## config.mk

```make
export PLATFORM = ihp-sg13g2
export DESIGN_NAME = pin_input_conditioner
export DESIGN_NICKNAME = d
export VERILOG_FILES = /design/src/rtl/pin_input_conditioner.sv
export SDC_FILE = /design/constraint.sdc
export NUM_CORES = 1
export LEC_CHECK = 0
export ABC_AREA = 1
export BUFFER_PORTS_ARGS = -buffer_cell sg13g2_buf_2
export CAP_MARGIN = 20
export CORE_AREA = 17 17 103 106
export CTS_BUF_LIST = sg13g2_buf_2 sg13g2_buf_4 sg13g2_buf_8
export DETAILED_ROUTE_END_ITERATION = 7
export DIE_AREA = 0 0 120 123
export PLACE_DENSITY = 0.79
export SLEW_MARGIN = 15
export SYNTH_ARGS = -nofsm -noshare
export SYNTH_HDL_FRONTEND = slang
export SYNTH_SLANG_ARGS = --single-unit
```

## constraint.sdc

```tcl
create_clock -name clk_i -period 3.3 [get_ports clk_i]
set_input_delay 0.33 -clock clk_i [delete_from_list [all_inputs] [get_ports clk_i]]
set_output_delay 0.33 -clock clk_i [all_outputs]
set_load 0.005 [all_outputs]
```

## src/rtl/pin_input_conditioner.sv

```systemverilog
// Conditions N_CH header-pin inputs: 2-FF sync, shared tick debounce, level plus rise/fall pulses.
// Optional build macro LONG_PRESS_EN adds a per-channel long-press pulse on long_o.
module pin_input_conditioner #(
    parameter int unsigned F_CLK        = 50_000_000,
    parameter int unsigned N_CH         = 4,
    parameter int unsigned TICK_DIV     = F_CLK / 1000,
    parameter int unsigned STABLE_TICKS = 10,
    parameter logic        IDLE_LVL     = 1'b1,
    parameter int unsigned LONG_TICKS   = 1000
) (
    input  logic            clk_i,
    input  logic            rst_i,
    input  logic [N_CH-1:0] pins_i,
    output logic [N_CH-1:0] level_o,
    output logic [N_CH-1:0] rise_o,
    output logic [N_CH-1:0] fall_o,
    output logic [N_CH-1:0] long_o,
    output logic            tick_o
);

    localparam int unsigned PCNT_W = (TICK_DIV > 2) ? $clog2(TICK_DIV) : 1;
    localparam int unsigned CNT_W  = 4;
    localparam int unsigned HOLD_W = 10;

    localparam bit PARAMS_OK = (F_CLK >= 1) && (N_CH >= 1) && (N_CH <= 16) && (TICK_DIV >= 2) &&
                               (STABLE_TICKS >= 2) && (STABLE_TICKS <= 15) &&
                               (LONG_TICKS >= 1) && (LONG_TICKS < 1024);

    if (!PARAMS_OK) begin : g_param_check
        $error("pin_input_conditioner: parameter out of range");
    end

    logic [PCNT_W-1:0] pcnt;
    logic [N_CH-1:0]   sync1;
    logic [N_CH-1:0]   sync2;
    logic [CNT_W-1:0]  cnt_q [N_CH];
    logic [CNT_W-1:0]  cnt_d [N_CH];
    logic [N_CH-1:0]   level_d;
    logic [N_CH-1:0]   rise_d;
    logic [N_CH-1:0]   fall_d;

    // Prescaler; tick_o is registered so it is high exactly while pcnt == TICK_DIV-1.
    always_ff @(posedge clk_i) begin
        if (rst_i) begin
            pcnt   <= '0;
            tick_o <= 1'b0;
        end else begin
            if (pcnt == PCNT_W'(TICK_DIV - 1)) begin
                pcnt <= '0;
            end else begin
                pcnt <= pcnt + PCNT_W'(1);
            end
            tick_o <= (pcnt == PCNT_W'(TICK_DIV - 2));
        end
    end

    always_ff @(posedge clk_i) begin
        if (rst_i) begin
            sync1 <= {N_CH{IDLE_LVL}};
            sync2 <= {N_CH{IDLE_LVL}};
        end else begin
            sync1 <= pins_i;
            sync2 <= sync1;
        end
    end

    // Debounce: any cycle where the synced input agrees with the level discards progress.
    always_comb begin
        cnt_d   = cnt_q;
        level_d = level_o;
        rise_d  = '0;
        fall_d  = '0;
        for (int i = 0; i < int'(N_CH); i++) begin
            if (sync2[i] == level_o[i]) begin
                cnt_d[i] = '0;
            end else if (tick_o) begin
                if (cnt_q[i] == CNT_W'(STABLE_TICKS - 1)) begin
                    level_d[i] = sync2[i];
                    cnt_d[i]   = '0;
                    rise_d[i]  = sync2[i];
                    fall_d[i]  = ~sync2[i];
                end else begin
                    cnt_d[i] = cnt_q[i] + CNT_W'(1);
                end
            end
        end
    end

    always_ff @(posedge clk_i) begin
        if (rst_i) begin
            cnt_q   <= '{default: '0};
            level_o <= {N_CH{IDLE_LVL}};
            rise_o  <= '0;
            fall_o  <= '0;
        end else begin
            cnt_q   <= cnt_d;
            level_o <= level_d;
            rise_o  <= rise_d;
            fall_o  <= fall_d;
        end
    end

`ifdef LONG_PRESS_EN
    logic [HOLD_W-1:0] hold_q [N_CH];
    logic [HOLD_W-1:0] hold_d [N_CH];
    logic [N_CH-1:0]   long_d;

    // Hold counter saturates at LONG_TICKS so each press yields a single pulse.
    always_comb begin
        hold_d = hold_q;
        long_d = '0;
        for (int i = 0; i < int'(N_CH); i++) begin
            if (level_o[i] == IDLE_LVL) begin
                hold_d[i] = '0;
            end else if (tick_o && (hold_q[i] != HOLD_W'(LONG_TICKS))) begin
                hold_d[i] = hold_q[i] + HOLD_W'(1);
                long_d[i] = (hold_q[i] == HOLD_W'(LONG_TICKS - 1));
            end
        end
    end

    always_ff @(posedge clk_i) begin
        if (rst_i) begin
            hold_q <= '{default: '0};
            long_o <= '0;
        end else begin
            hold_q <= hold_d;
            long_o <= long_d;
        end
    end
`else
    assign long_o = '0;
`endif

endmodule

```

Yosys cells after proc, flatten, opt, wreduce, memory -nomap -nowiden. Index checks and enable logic that the tools add are counted.

Output and inout bits: 17. Bits in registers: 53. Memories: 0. Bits in writable memories: 0. Word-level logic and storage cells: 65. Input bits: 6. Memory bits (read-only): 0. Latch bits: 0.

Add/sub/neg operators: 5. Magnitude comparators: 0. Multiply operators: 0. Shift-type cells: 0. Div/mod/pow operators: 0. Bitwise gates (word level): 13. Reduce and logical (&&, ||, !) cells: 13. Muxes and demuxes: 4. Eq/ne operators: 10.

Operators by type and width (count): 16-bit == test, second input constant (2); 16-bit by 1-bit adder with 16-bit output, second input constant (1); 4-bit by 1-bit adder with 4-bit output, second input constant (4); 4-bit == test, second input constant (4); 4-bit 2-to-1 mux (4); 4-bit OR reduction (4); 1-bit NOT (13); 3-bit AND reduction (4); 2-bit OR reduction (5); 1-bit == test (4).

Depth between registers and ports, before layout. Gate-level depths: netlist of the first run.

Word-level depth: 3. Mapped depth: 9. Mapped depth without buffers: 9.

Worst setup path before layout of the first run. Ideal clock, no wire load.

Path kind: reg2reg. Start point: register pcnt[0]. End point: register pcnt[15]. Data required time: 3.181 ns. Path buffers: 0. Clock period less this slack: 1.230 ns. Library setup time: 0.119 ns. Arrival: 1.111 ns. Stages on the path, launching flop included: 10. Path slack: 2.070 ns. Path through: dfrbpq_1 nand2_2 nor2_2 nand4_1 nor3_2 nand3_1 nor3_2 nand2_2 nand2_2 nor2b_2.

Longest elaborated chain between the ends: 2. Elaborated cells between the ends (all ways): 3. Classes of those cells: add/sub (1); eq/ne (1); reduce/logical (1).

Ends and longest elaborated chain: from (decl) (line 33) `logic [PCNT_W-1:0] pcnt;`; from (signal assigned) (line 51) `pcnt <= pcnt + PCNT_W'(1);`; parallel branches: the longest is 2 deep, another holds 16-bit by 1-bit adder with 16-bit output.

Several ways; the timed one is not identified. A chain may end at the register's enable or synchronous reset.

Worst setup path in the final report of the first run. Same ends and word-level chain as after synthesis.

==> results of run 1 <==
-- worst max-delay path, stage by stage (launching register included) --
cell	delay (ns)
dfrbpq_1	0.22
nand2_2	0.07
nor2_2	0.10
nand4_1	0.22
nor3_2	0.15
nand3_1	0.17
nor3_2	0.16
nand2_2	0.08
nand2_2	0.04
nor2b_2	0.09
-- kinds of logic after synthesis --
| group | Yosys count |
|---|---|
| xor gates and xnor gates | 3 |
| DFF | 53 |
| buffers and inverters | 42 |
| AOI/OAI and AO/OA | 12 |
| and+or+nand+nor | 139 |
| other | 2 |
-- placed cells by master, fill, tap and decap left out --
master and instances:
nor2_1 42, inv_1 38, and2_1 1, o21ai_1 7, nor4_1 4, nand4_1 3, tiehi 53, buf_2 18
nand3b_1 2, nand3_1 6, a21oi_1 4, nor3_2 3, xor2_1 2, a221oi_1 1, nand2_1 24, dfrbpq_1 53
nand2b_1 8, nor3_1 29, nor2b_1 11, buf_4 9, xnor2_1 1, tielo 4, buf_1 3, nand2_2 4
nor2_2 1, nor2b_2 1
-- final cells by class --
| type | instances | area [um^2] |
|---|---|---|
| clock inverters | 3 | 16.3 |
| flip-flops and latches | 53 | 2600 |
| clock buffers | 9 | 131 |
| multi-input cells | 154 | 1350 |
| fillers | 380 | 2540 |
| repair buffers | 21 | 185 |
| inverters | 35 | 191 |
| tie cells | 57 | 414 |
-- worst max-delay path by stage --
stage          endpoint  cells past startpoint  slack, ns
2_1_floorplan  pcnt[15]                      9       2.07
5_1_grt        pcnt[15]                      9       1.71
4_1_cts        pcnt[15]                      9       1.87
3_3_place_gp   pcnt[15]                      9       1.91
3_5_place_dp   pcnt[15]                      9       1.90
6_report       pcnt[15]                      9       1.89
-- metal layers --
metal | global-route usage | vias up | routed length, um
Metal1 | - | 938 | -
Metal2 | 0.141 | 677 | 3110
Metal3 | 0.0839 | 24 | 2160
Metal4 | 0 | 0 | 82
Metal5 | 0 | - | 0
-- through the flow --
step | hold slack, ns | std cells | total power (W)
2_1_floorplan | 0.253 | 306 | 0.000887
3_3_place_gp | 0.254 | 320 | 0.000891
3_5_place_dp | 0.261 | 320 | 0.000891
4_1_cts | 0.245 | 332 | 0.00112
5_1_grt | 0.228 | 332 | 0.00115
6_report | 0.255 | 332 | 0.00111
-- registers in the layout (all words and copies together) (netlist names) --
name,count
cnt_q,16
sync2,4
rise_o,4
tick_o,1
sync1,4
pcnt,16
level_o,4
fall_o,4
-- where the power goes --
part	switching, W	internal [W]
combinational	0.0000148	0.00000645
clock	0.000127	0.000103
sequential	0.00000267	0.000857
==> metrics.md, run 1 <==
| Metric | Value |
|---|---|
| Kind of critical path | `reg2reg` |
| Mean Syn Cell Area | `16.8 um^2` |
| Area Overhead vs Synth | `16.2%` |
| Reg clk slew, reported paths | `0.05 ns` |
| Pre-CTS WS | `1.90 ns` |
| Maximum fanout along the worst path | `4` |
| CTS tree | `done` |
| Total gr overflow | `0` |
| Top FF cell, synth | `dfrbpq_1` |
| IO Count | `23` |
| Crit. End Element | `flip-flop` |
| FF-to-FF setup slack | `1.89 ns` |
| Total track usage | `0.0548` |
| Root buffer cell | `buf_4` |
| Fin nets | `337` |
| Dominant cell type by area after synthesis | `dfrbpq_1` |
| Post-layout util | `0.658` |
| Per-cell routed wire length | `16.1 um` |
| Setup TNS | `0 ns` |
| CP Launch Type | `flip-flop` |
| Initial antenna violation count | `0` |
| CP required | `3.41 ns` |
| Hold Path End | `sync1[0]` |
| Worst slew pin tran | `0.359 ns` |
| Post-synthesis xor/xnor area fraction | `0.0104` |
| Hold Startpoint | `pins_i[0]` |
| Die Height | `123 um` |
| PnR worst setup slack | `1.89 ns` |
| Synth cell types | `24` |
| CTS sink cnt | `53` |
| Post_cts resized | `0` |
| # hold bufs at CTS | `0` |
| Residual DRC | `0` |
| Pre-antenna DRT Iters | `6` |
| Status | `finished, final reports clean` |
| Most common cell in the netlist | `dfrbpq_1` |
| Highest clock rate | `0.707 GHz` |
| Share of layout cells above drive strength 1 | `0.108` |
| Initial core utilization | `0.566` |
| Largest family of logic cells by synthesized area | `simple AND/OR/NAND/NOR gates` |
| Die Span X | `120 um` |
| Ant. Diodes | `0` |
| Die ar. | `14,800 um^2` |
| Worst hold path class | `in2reg` |
| Worst hold stages | `2` |
| Simple-gate portion of the synthesized area | `0.284` |
| DP Wirelength | `4270 um` |
| PwrDens | `227 nW/um^2` |
| R2r startpoint | `pcnt[0]` |
| Worst reg-to-reg path cell count | `9` |
| Post-synth top cells | `dfrbpq_1 (53), nor2_1 (42), inv_1 (35), nor3_1 (29), nand2_1 (24)` |
| R2r endpoint | `pcnt[15]` |
| Clock buffer count from CTS | `9` |
| Well Taps | `0` |
| Cell Area, Synth | `4210 um^2` |
| Placement Cell Area | `4740 um^2` |
| Skew-Pair Late Insertion Delay | `0.23 ns` |
| Register area share after synthesis | `0.617` |
| Synthesized instance count | `251` |
| Mux cell area share after synthesis | `0` |
| Period utilization | `0.429` |
| Slew margin rel. | `0.857` |
| Peak VDD IR | `1.68 mV` |
| Final wirelength | `5360 um` |
| Top-area cell type share of the netlist area | `0.617` |
| FF+latch count, synth | `53` |
| Vias in the first global route | `1,655` |
| Via count | `1,639` |
| Max-fanout violation count | `0` |
| RSZ-0062 raised after global routing | `false` |
| Count of final hold-check violations | `0` |
| Pleak | `174 nW` |
| H-tree depth | `3` |
| Postcts setup bufs | `0` |
| Endpoints failing setup | `0` |
| First-pass GRT wire length | `9140 um` |
| Synth area leaders | `dfrbpq_1 (62%), nor2_1 (7.2%), nor3_1 (6.3%)` |
| Clk buf depth | `2` |
| CP Launch Point | `pcnt[0]` |
| Final Critical Period | `1.41 ns` |
| DR iter-0 viols | `52` |
| Antenna-violating nets left | `0` |
| Worst Skew | `0.00257 ns` |
| Signal arrival time at the worst endpoint | `1.53 ns` |
| Compound-gate portion of the synthesized area | `0.0272` |
| CORE AREA | `7430 um^2` |
| Buffers on Ports | `18` |
| FP Rows | `23` |
| DR vias/cell | `4.94` |
| Pin count of the biggest net entering global routing | `9` |
| Post-route cell area | `4890 um^2` |
| GP Congestion | `0.450` |
| Max-cap viol count | `0` |
| Synthesis Warnings | `1` |
| Final Max Slew Viols | `0` |
Note: power is estimated with default switching activity, not from simulation.
==> run 2: changes to the inputs <==
- ABC_AREA: 1 -> 0
- CORE_AREA: 17 17 103 106 -> 17 17 109 112
- DIE_AREA: 0 0 120 123 -> 0 0 126 129
- PLACE_DENSITY: 0.79 -> 0.75
- clock period: 3.3 -> 1.3 ns (I/O delays scaled with it)
==> run 2 against run 1 <==
Effect of this change:
- combinational power rose to 2.6 times the previous value
- non-clock buffer count rose by 6
- clock skew rose by 0.0036 ns
- register-to-register slack got worse by 1.7 ns
- first-iteration DRC count rose by 58%
- synthesized area rose by 4.7%
- worst hold slack got worse by 0.19 ns
- sequential share of layout area fell by 1.9 points
- via count rose by 0.61%
- setup slack got worse by 1.7 ns
- fmax rose by 26%
- critical path type unchanged
==> metrics.md, run 2 <==
| Metric | Value |
|---|---|
| Status | `finished, final reports clean` |
| Hold Startpoint | `pins_i[2]` |
| Vias in the first global route | `1,721 (+4.0%)` |
| Hold Slack | `0.0640 ns (-0.191 ns)` |
| CP required | `1.42 ns (-1.99 ns)` |
| Maximum fanout along the worst path | `8 (+4)` |
| Wl on Metal2 | `3200 um (+2.8%)` |
| Die Height | `129 um (+4.9%)` |
| Most common cell in the netlist | `dfrbpq_1` |
| Worst reg-to-reg path cell count | `5 (-4)` |
| WL Metal3 | `2270 um (+5.2%)` |
| Post-route cell area | `5070 um^2 (+3.7%)` |
| Skew-Pair Late Insertion Delay | `0.23 ns (about the same)` |
| Slew margin rel. | `0.881 (+0.0240)` |
| Ant. Diodes | `0 (unchanged)` |
| Via count | `1,649 (+0.61%)` |
| Area Overhead vs Synth | `15.0%` |
| CTS sink cnt | `53 (unchanged)` |
| Kind of critical path | `reg2reg` |
| Placement Cell Area | `4920 um^2 (+3.8%)` |
| Worst slew pin tran | `0.298 ns (-0.0601 ns)` |
| Antenna-violating nets left | `0 (unchanged)` |
| Synthesis Warnings | `1 (unchanged)` |
| Post_cts resized | `0 (unchanged)` |
| PwrDens | `560 nW/um^2 (+150%)` |
| Sequential share of power | `0.771 (-0.002)` |
| FP Rows | `24 (+4.3%)` |
| Final Max Slew Viols | `0 (unchanged)` |
| Max-fanout violation count | `0 (unchanged)` |
| Synth area leaders | `dfrbpq_1 (59%), nor2_1 (5.1%), xor2_1 (4.9%)` |
| R2r endpoint | `pcnt[8]` |
| Max-cap viol count | `0 (unchanged)` |
| Pint | `0.00246 W (+150%)` |
| Clock buffer count from CTS | `9 (unchanged)` |
| Top FF cell, synth | `dfrbpq_1` |
| Pleak | `218 nW (+25%)` |
| Synthesized instance count | `240 (-4.4%)` |
| Buffers on Ports | `18 (unchanged)` |
| Final wirelength | `5740 um (+7.1%)` |
| Period utilization | `0.863 (+0.435)` |
| Count of final hold-check violations | `0 (unchanged)` |
| Setup TNS | `0 ns (unchanged)` |
| Worst Skew | `0.00616 ns (+0.00360 ns)` |
| H-tree depth | `3 (unchanged)` |
| # hold bufs at CTS | `0 (unchanged)` |
| Post-synth top cells | `dfrbpq_1 (53), nor2_1 (31), nand2_1 (16), xor2_1 (15), xnor2_1 (14)` |
| Pre-antenna DRT Iters | `5 (-1)` |
| Worst hold path class | `in2reg` |
| Initial antenna violation count | `0 (unchanged)` |
| Total track usage | `0.0544 (-0.000411)` |
| Die Span X | `126 um (+5.0%)` |
| Clk pwr share | `0.209 (+0.002)` |
| Worst hold stages | `2 (unchanged)` |
| Most frequent cells in the layout | `dfrbpq_1 (53), tiehi (53), nor2_1 (31), buf_2 (18), nand2_1 (16)` |
| Pin count of the biggest net entering global routing | `9 (unchanged)` |
| CORE AREA | `8320 um^2 (+12%)` |
| Peak VDD IR | `2.06 mV (+22%)` |
| Clk buf depth | `2 (unchanged)` |
| Comb pwr share | `0.020 (about the same)` |
| Die ar. | `16,300 um^2 (+10%)` |
| RSZ-0062 raised after global routing | `false` |
| Fin nets | `328 (-2.7%)` |
| Top flop regs | `cnt_q x16, pcnt x16` |
| CTS tree | `done` |
| Register area share after synthesis | `0.590 (-0.0277)` |
| Final Critical Period | `1.12 ns (-0.292 ns)` |
| Crit. End Element | `flip-flop` |
| Top-area cell type share of the netlist area | `0.590 (-0.0277)` |
| Sw Pwr | `0.000380 W (+160%)` |
| DP Wirelength | `4280 um (+0.32%)` |
| Highest clock rate | `0.891 GHz (+26%)` |
| FF-to-FF setup slack | `0.18 ns (-1.71 ns)` |
| Total gr overflow | `0 (unchanged)` |
| Switching share of power | `0.134 (+0.00391)` |
| Initial core utilization | `0.529 (-0.0367)` |
| Well Taps | `0 (unchanged)` |
| Hold Path End | `sync1[2]` |
| Cell Area, Synth | `4400 um^2 (+4.7%)` |
| Share of layout cells above drive strength 1 | `0.0867 (-0.0217)` |
| Signal arrival time at the worst endpoint | `1.24 ns (-0.29 ns)` |
| DR vias/cell | `5.11 (+3.4%)` |
| Reg clk slew, reported paths | `0.05 ns (about the same)` |
| Residual DRC | `0 (unchanged)` |
| GP Congestion | `0.474 (+5.5%)` |
| Endpoints failing setup | `0 (unchanged)` |
| Synth cell types | `26 (+8.3%)` |
| Mean Syn Cell Area | `18.3 um^2 (+9.5%)` |
| CP Launch Type | `flip-flop` |
| R2r startpoint | `pcnt[1]` |
| Dominant cell type by area after synthesis | `dfrbpq_1` |
| Postcts setup bufs | `0 (unchanged)` |
| DR iter-0 viols | `82 (+58%)` |
| Metal4 routed WL | `264 um (+220%)` |
| Per-cell routed wire length | `17.8 um (+10%)` |
| First-pass GRT wire length | `9600 um (+5.0%)` |
| IO Count | `23 (unchanged)` |
| FF+latch count, synth | `53 (unchanged)` |
| FILL cells | `453 (+19%)` |
| Root buffer cell | `buf_4` |
-- run 2: cell types whose count changed in the layout (fill, tap and decap cells not counted), sizes merged, moves of 6 or more --
cell / change
xnor2: +13
nor2: -12
o21ai: +6
nand2: -12
nor3: -21
buf: +6
or2: +9
inv: -28
xor2: +13
-- run 2: cells by family after synthesis --
group | Yosys count | share of synthesized area
AOI/OAI and AO/OA | 22 | 0.0453
xor gates and xnor gates | 29 | 0.0956
buffers and inverters | 18 | 0.0346
DFF | 53 | 0.590
muxes | 1 | 0.00412
other | 2 | 0.00330
and+or+nand+nor | 115 | 0.227
-- run 2: worst max path at each step --
| stage | from | end | slack, ns | depth (start not counted) |
|---|---|---|---|---|
| after floorplan | pcnt[2] | pcnt[12] | 0.26 | 6 |
| final | pcnt[1] | pcnt[8] | 0.18 | 5 |
| after global routing | pcnt[1] | pcnt[15] | 0.07 | 5 |
| after detailed placement | pcnt[2] | pcnt[12] | 0.19 | 5 |
| after CTS | pcnt[2] | pcnt[12] | 0.17 | 5 |
| after global placement | pcnt[2] | pcnt[13] | 0.22 | 5 |
-- run 2: layout make-up --
class                   instances  area (um^2)  area share
flip-flops and latches         53         2600       0.513
multi-input cells             167         1640       0.324
tie cells                      57          414      0.0817
repair buffers                 27          229      0.0451
clock buffers                   9          131      0.0258
inverters                       7         39.9     0.00788
clock inverters                 3         16.3     0.00322
-- run 2: worst max-delay path, cell delays in order (launching register included) --
cell and delay [ns]:
dfrbpq_1 0.24, and4_1 0.25, nand4_1 0.14, o21ai_1 0.12, buf_1 0.18, nor2_1 0.07
-- run 2: per-stage QoR --
stage | total power (W) | std cells | utilization | setup slack [ns]
after floorplan | 0.00226 | 295 | - | 0.265
after global placement | 0.00227 | 311 | 0.591 | 0.218
after detailed placement | 0.00227 | 311 | 0.591 | 0.188
after CTS | 0.00286 | 323 | 0.609 | 0.174
after global routing | 0.00293 | 323 | 0.609 | 0.0750
final | 0.00284 | 323 | 0.609 | 0.178
-- run 2: layer usage --
metal / share of wire / vias to the layer above / GRT usage
Metal3: 0.40 / 33 / 0.0786
Metal5: 0 / - / 0
Metal4: 0.046 / 0 / 0
Metal1: - / 944 / -
Metal2: 0.56 / 672 / 0.149
-- run 2: power by group through the flow --
stage	Clock, W	Combinational (W)	Sequential (W)
finish	0.000592	0.0000564	0.00219
CTS	0.000624	0.0000548	0.00219
global route	0.000677	0.0000662	0.00219
global placement	0	0.0000534	0.00222
detailed placement	0	0.0000542	0.00222
floorplan	0	0.0000456	0.00221
==> run 3: changes to the inputs <==
- CORE_AREA: 17 17 109 112 -> 20 20 112 115
- DIE_AREA: 0 0 126 129 -> 0 0 132 135
==> run 3 against run 2 <==
Effect of this change:
- non-clock buffer count shrank 2
- combinational power down 2%
- global-route usage is 0.67 points lower
- final cell count down 0.62%
- routed wire length rose by 0.42%
- largest power group unchanged
- highest routed layer unchanged
==> metrics.md, run 3 (same netlist as run 2, synthesis figures left out) <==
| Metric | Value |
|---|---|
| R2r endpoint | `pcnt[13]` |
| Total gr overflow | `0 (unchanged)` |
| DR iter-0 viols | `86 (+4.9%)` |
| Metal2 Usage GRT | `0.125 (-0.0234)` |
| Peak VDD IR | `6.93 mV (+240%)` |
| Die Height | `135 um (+4.7%)` |
| Sw Pwr | `0.000383 W (+0.81%)` |
| CP Launch Type | `flip-flop` |
| Total power | `0.00284 W (about the same)` |
| Signal arrival time at the worst endpoint | `1.24 ns (about the same)` |
| Final Max Slew Viols | `0 (unchanged)` |
| CP required | `1.41 ns (about the same)` |
| Slew margin rel. | `0.886 (+0.00520)` |
| Highest clock rate | `0.887 GHz (-0.47%)` |
| Final wirelength | `5760 um (+0.42%)` |
| Hold Startpoint | `rst_i` |
| R2r startpoint | `pcnt[1]` |
| CORE AREA | `8320 um^2 (unchanged)` |
| Kind of critical path | `reg2reg` |
| Fin nets | `326 (-0.61%)` |
| Most Crowded Layer GR | `Metal2` |
| Wl on Metal2 | `3210 um (+0.22%)` |
| Skew-Pair Late Insertion Delay | `0.23 ns (about the same)` |
| Buffers on Ports | `18 (unchanged)` |
| Worst hold path class | `in2reg` |
| Pleak | `222 nW (+2.1%)` |
| Metal3 Track Usage GR | `0.0730 (-0.00560)` |
| Clk pwr share | `0.210 (about the same)` |
| Reg clk slew, reported paths | `0.05 ns (about the same)` |
| Clock buffer count from CTS | `9 (unchanged)` |
| Max-fanout violation count | `0 (unchanged)` |
| Switching share of power | `0.135 (+0.000971)` |
| Pre-antenna DRT Iters | `4 (-1)` |
| CTS tree | `done` |
| Worst Skew | `0.00351 ns (-0.00265 ns)` |
| WL Metal3 | `2440 um (+7.2%)` |
| FF-to-FF setup slack | `0.17 ns (about the same)` |
| Well Taps | `0 (unchanged)` |
| Worst hold stages | `2 (unchanged)` |
| Setup TNS | `0 ns (unchanged)` |
| Crit-path cells | `and4_1 -> nand4_1 -> o21ai_1 -> buf_1 -> nor2_1` |
| Via count | `1,638 (-0.67%)` |
| Endpoints failing setup | `0 (unchanged)` |
| FP Rows | `24 (unchanged)` |
| Metal4 routed WL | `117 um (-56%)` |
| Clk buf depth | `2 (unchanged)` |
| Post_cts resized | `0 (unchanged)` |
| DP Wirelength | `4280 um (about the same)` |
| Most frequent cells in the layout | `dfrbpq_1 (53), tiehi (53), nor2_1 (31), buf_2 (19), nand2_1 (16)` |
| Sequential share of power | `0.770 (about the same)` |
| Die ar. | `17,800 um^2 (+9.6%)` |
| Root buffer cell | `buf_4` |
| Crit. End Element | `flip-flop` |
| GP Congestion | `0.486 (+2.4%)` |
| Antenna-violating nets left | `0 (unchanged)` |
| Total track usage | `0.0477 (-0.00669)` |
| Initial core utilization | `0.529 (unchanged)` |
| CP Buf/Inv Count | `1 (unchanged)` |
| Ant. Diodes | `0 (unchanged)` |
| Slowest cell on the critical path | `and4_1` |
| RSZ-0062 raised after global routing | `false` |
| Share of layout cells above drive strength 1 | `0.0903 (+0.00366)` |
| Top flop regs | `cnt_q x16, pcnt x16` |
| PwrDens | `562 nW/um^2 (+0.34%)` |
| Pint | `0.00245 W (about the same)` |
| IO Count | `23 (unchanged)` |
| DR vias/cell | `5.10 (about the same)` |
| Residual DRC | `0 (unchanged)` |
| Status | `finished, final reports clean` |
| Initial antenna violation count | `0 (unchanged)` |
| Comb pwr share | `0.019 (about the same)` |
| CTS sink cnt | `53 (unchanged)` |
| Final Critical Period | `1.13 ns (+0.00529 ns)` |
| Crit path max-delay family | `simple AND/OR/NAND/NOR gates` |
| Worst slew pin tran | `0.285 ns (-0.0130 ns)` |
| Vias in the first global route | `1,694 (-1.6%)` |
| Metal4 GRT Util | `0 (unchanged)` |
| Per-cell routed wire length | `18.0 um (+1.0%)` |
| Die Span X | `132 um (+4.8%)` |
| Postcts setup bufs | `0 (unchanged)` |
| First-pass GRT wire length | `9450 um (-1.6%)` |
| Worst reg-to-reg path cell count | `5 (unchanged)` |
| Count of final hold-check violations | `0 (unchanged)` |
| Maximum fanout along the worst path | `7 (-1)` |
| H-tree depth | `3 (unchanged)` |
| Period utilization | `0.867 (+0.00407)` |
| Max-cap viol count | `0 (unchanged)` |
| Hold Path End | `pcnt[0]` |
| # hold bufs at CTS | `0 (unchanged)` |
| Pin count of the biggest net entering global routing | `9 (unchanged)` |
| CP peak stage delay | `0.26 ns (about the same)` |
| Area Overhead vs Synth | `14.8%` |
run 3: cell types whose count changed in the layout (fill, tap and decap cells not counted), sizes merged:
| cell | before | now |
|---|---|---|
| buf | 36 | 34 |
run 3: power by group through the flow:
stage	registers, W	logic (W)	clock network, W
finish	0.00219	0.0000553	0.000596
global route	0.00218	0.0000647	0.000674
global placement	0.00222	0.0000531	0
detailed placement	0.00222	0.0000532	0
CTS	0.00219	0.0000536	0.000623
floorplan	0.00221	0.0000456	0
run 3: how the worst max path moves through the flow:
stage / startpoint / endpoint / slack (ns) / cells after the start
final: pcnt[1] / pcnt[13] / 0.17 / 5
after global routing: pcnt[4] / pcnt[15] / 0.07 / 4
after floorplan: pcnt[2] / pcnt[12] / 0.26 / 6
after global placement: pcnt[2] / pcnt[14] / 0.20 / 5
after detailed placement: pcnt[2] / pcnt[9] / 0.19 / 5
after CTS: pcnt[1] / pcnt[9] / 0.17 / 5
run 3: layout make-up:
class	instances	area, um^2
fill	429	3260
sequential	53	2600
multi-input combinational	167	1640
tie	57	414
timing repair buffer	25	216
clock buffer	9	131
inverter	7	39.9
clock inverter	3	16.3
run 3: per-layer routing:
metal,share of wire,vias up
Metal1,-,936
Metal2,0.56,687
Metal4,0.020,0
Metal5,0,-
Metal3,0.42,15
run 3: through the flow:
stage,utilization,setup WS (ns),instance area (um^2),cells,hold WS [ns]
final,0.608,0.172,5050,321,0.0526
after detailed placement,0.590,0.185,4910,309,0.273
after floorplan,-,0.265,4800,295,0.235
after CTS,0.608,0.168,5050,321,0.0478
after global placement,0.590,0.202,4910,309,0.268
after global routing,0.608,0.0724,5050,321,0.0384
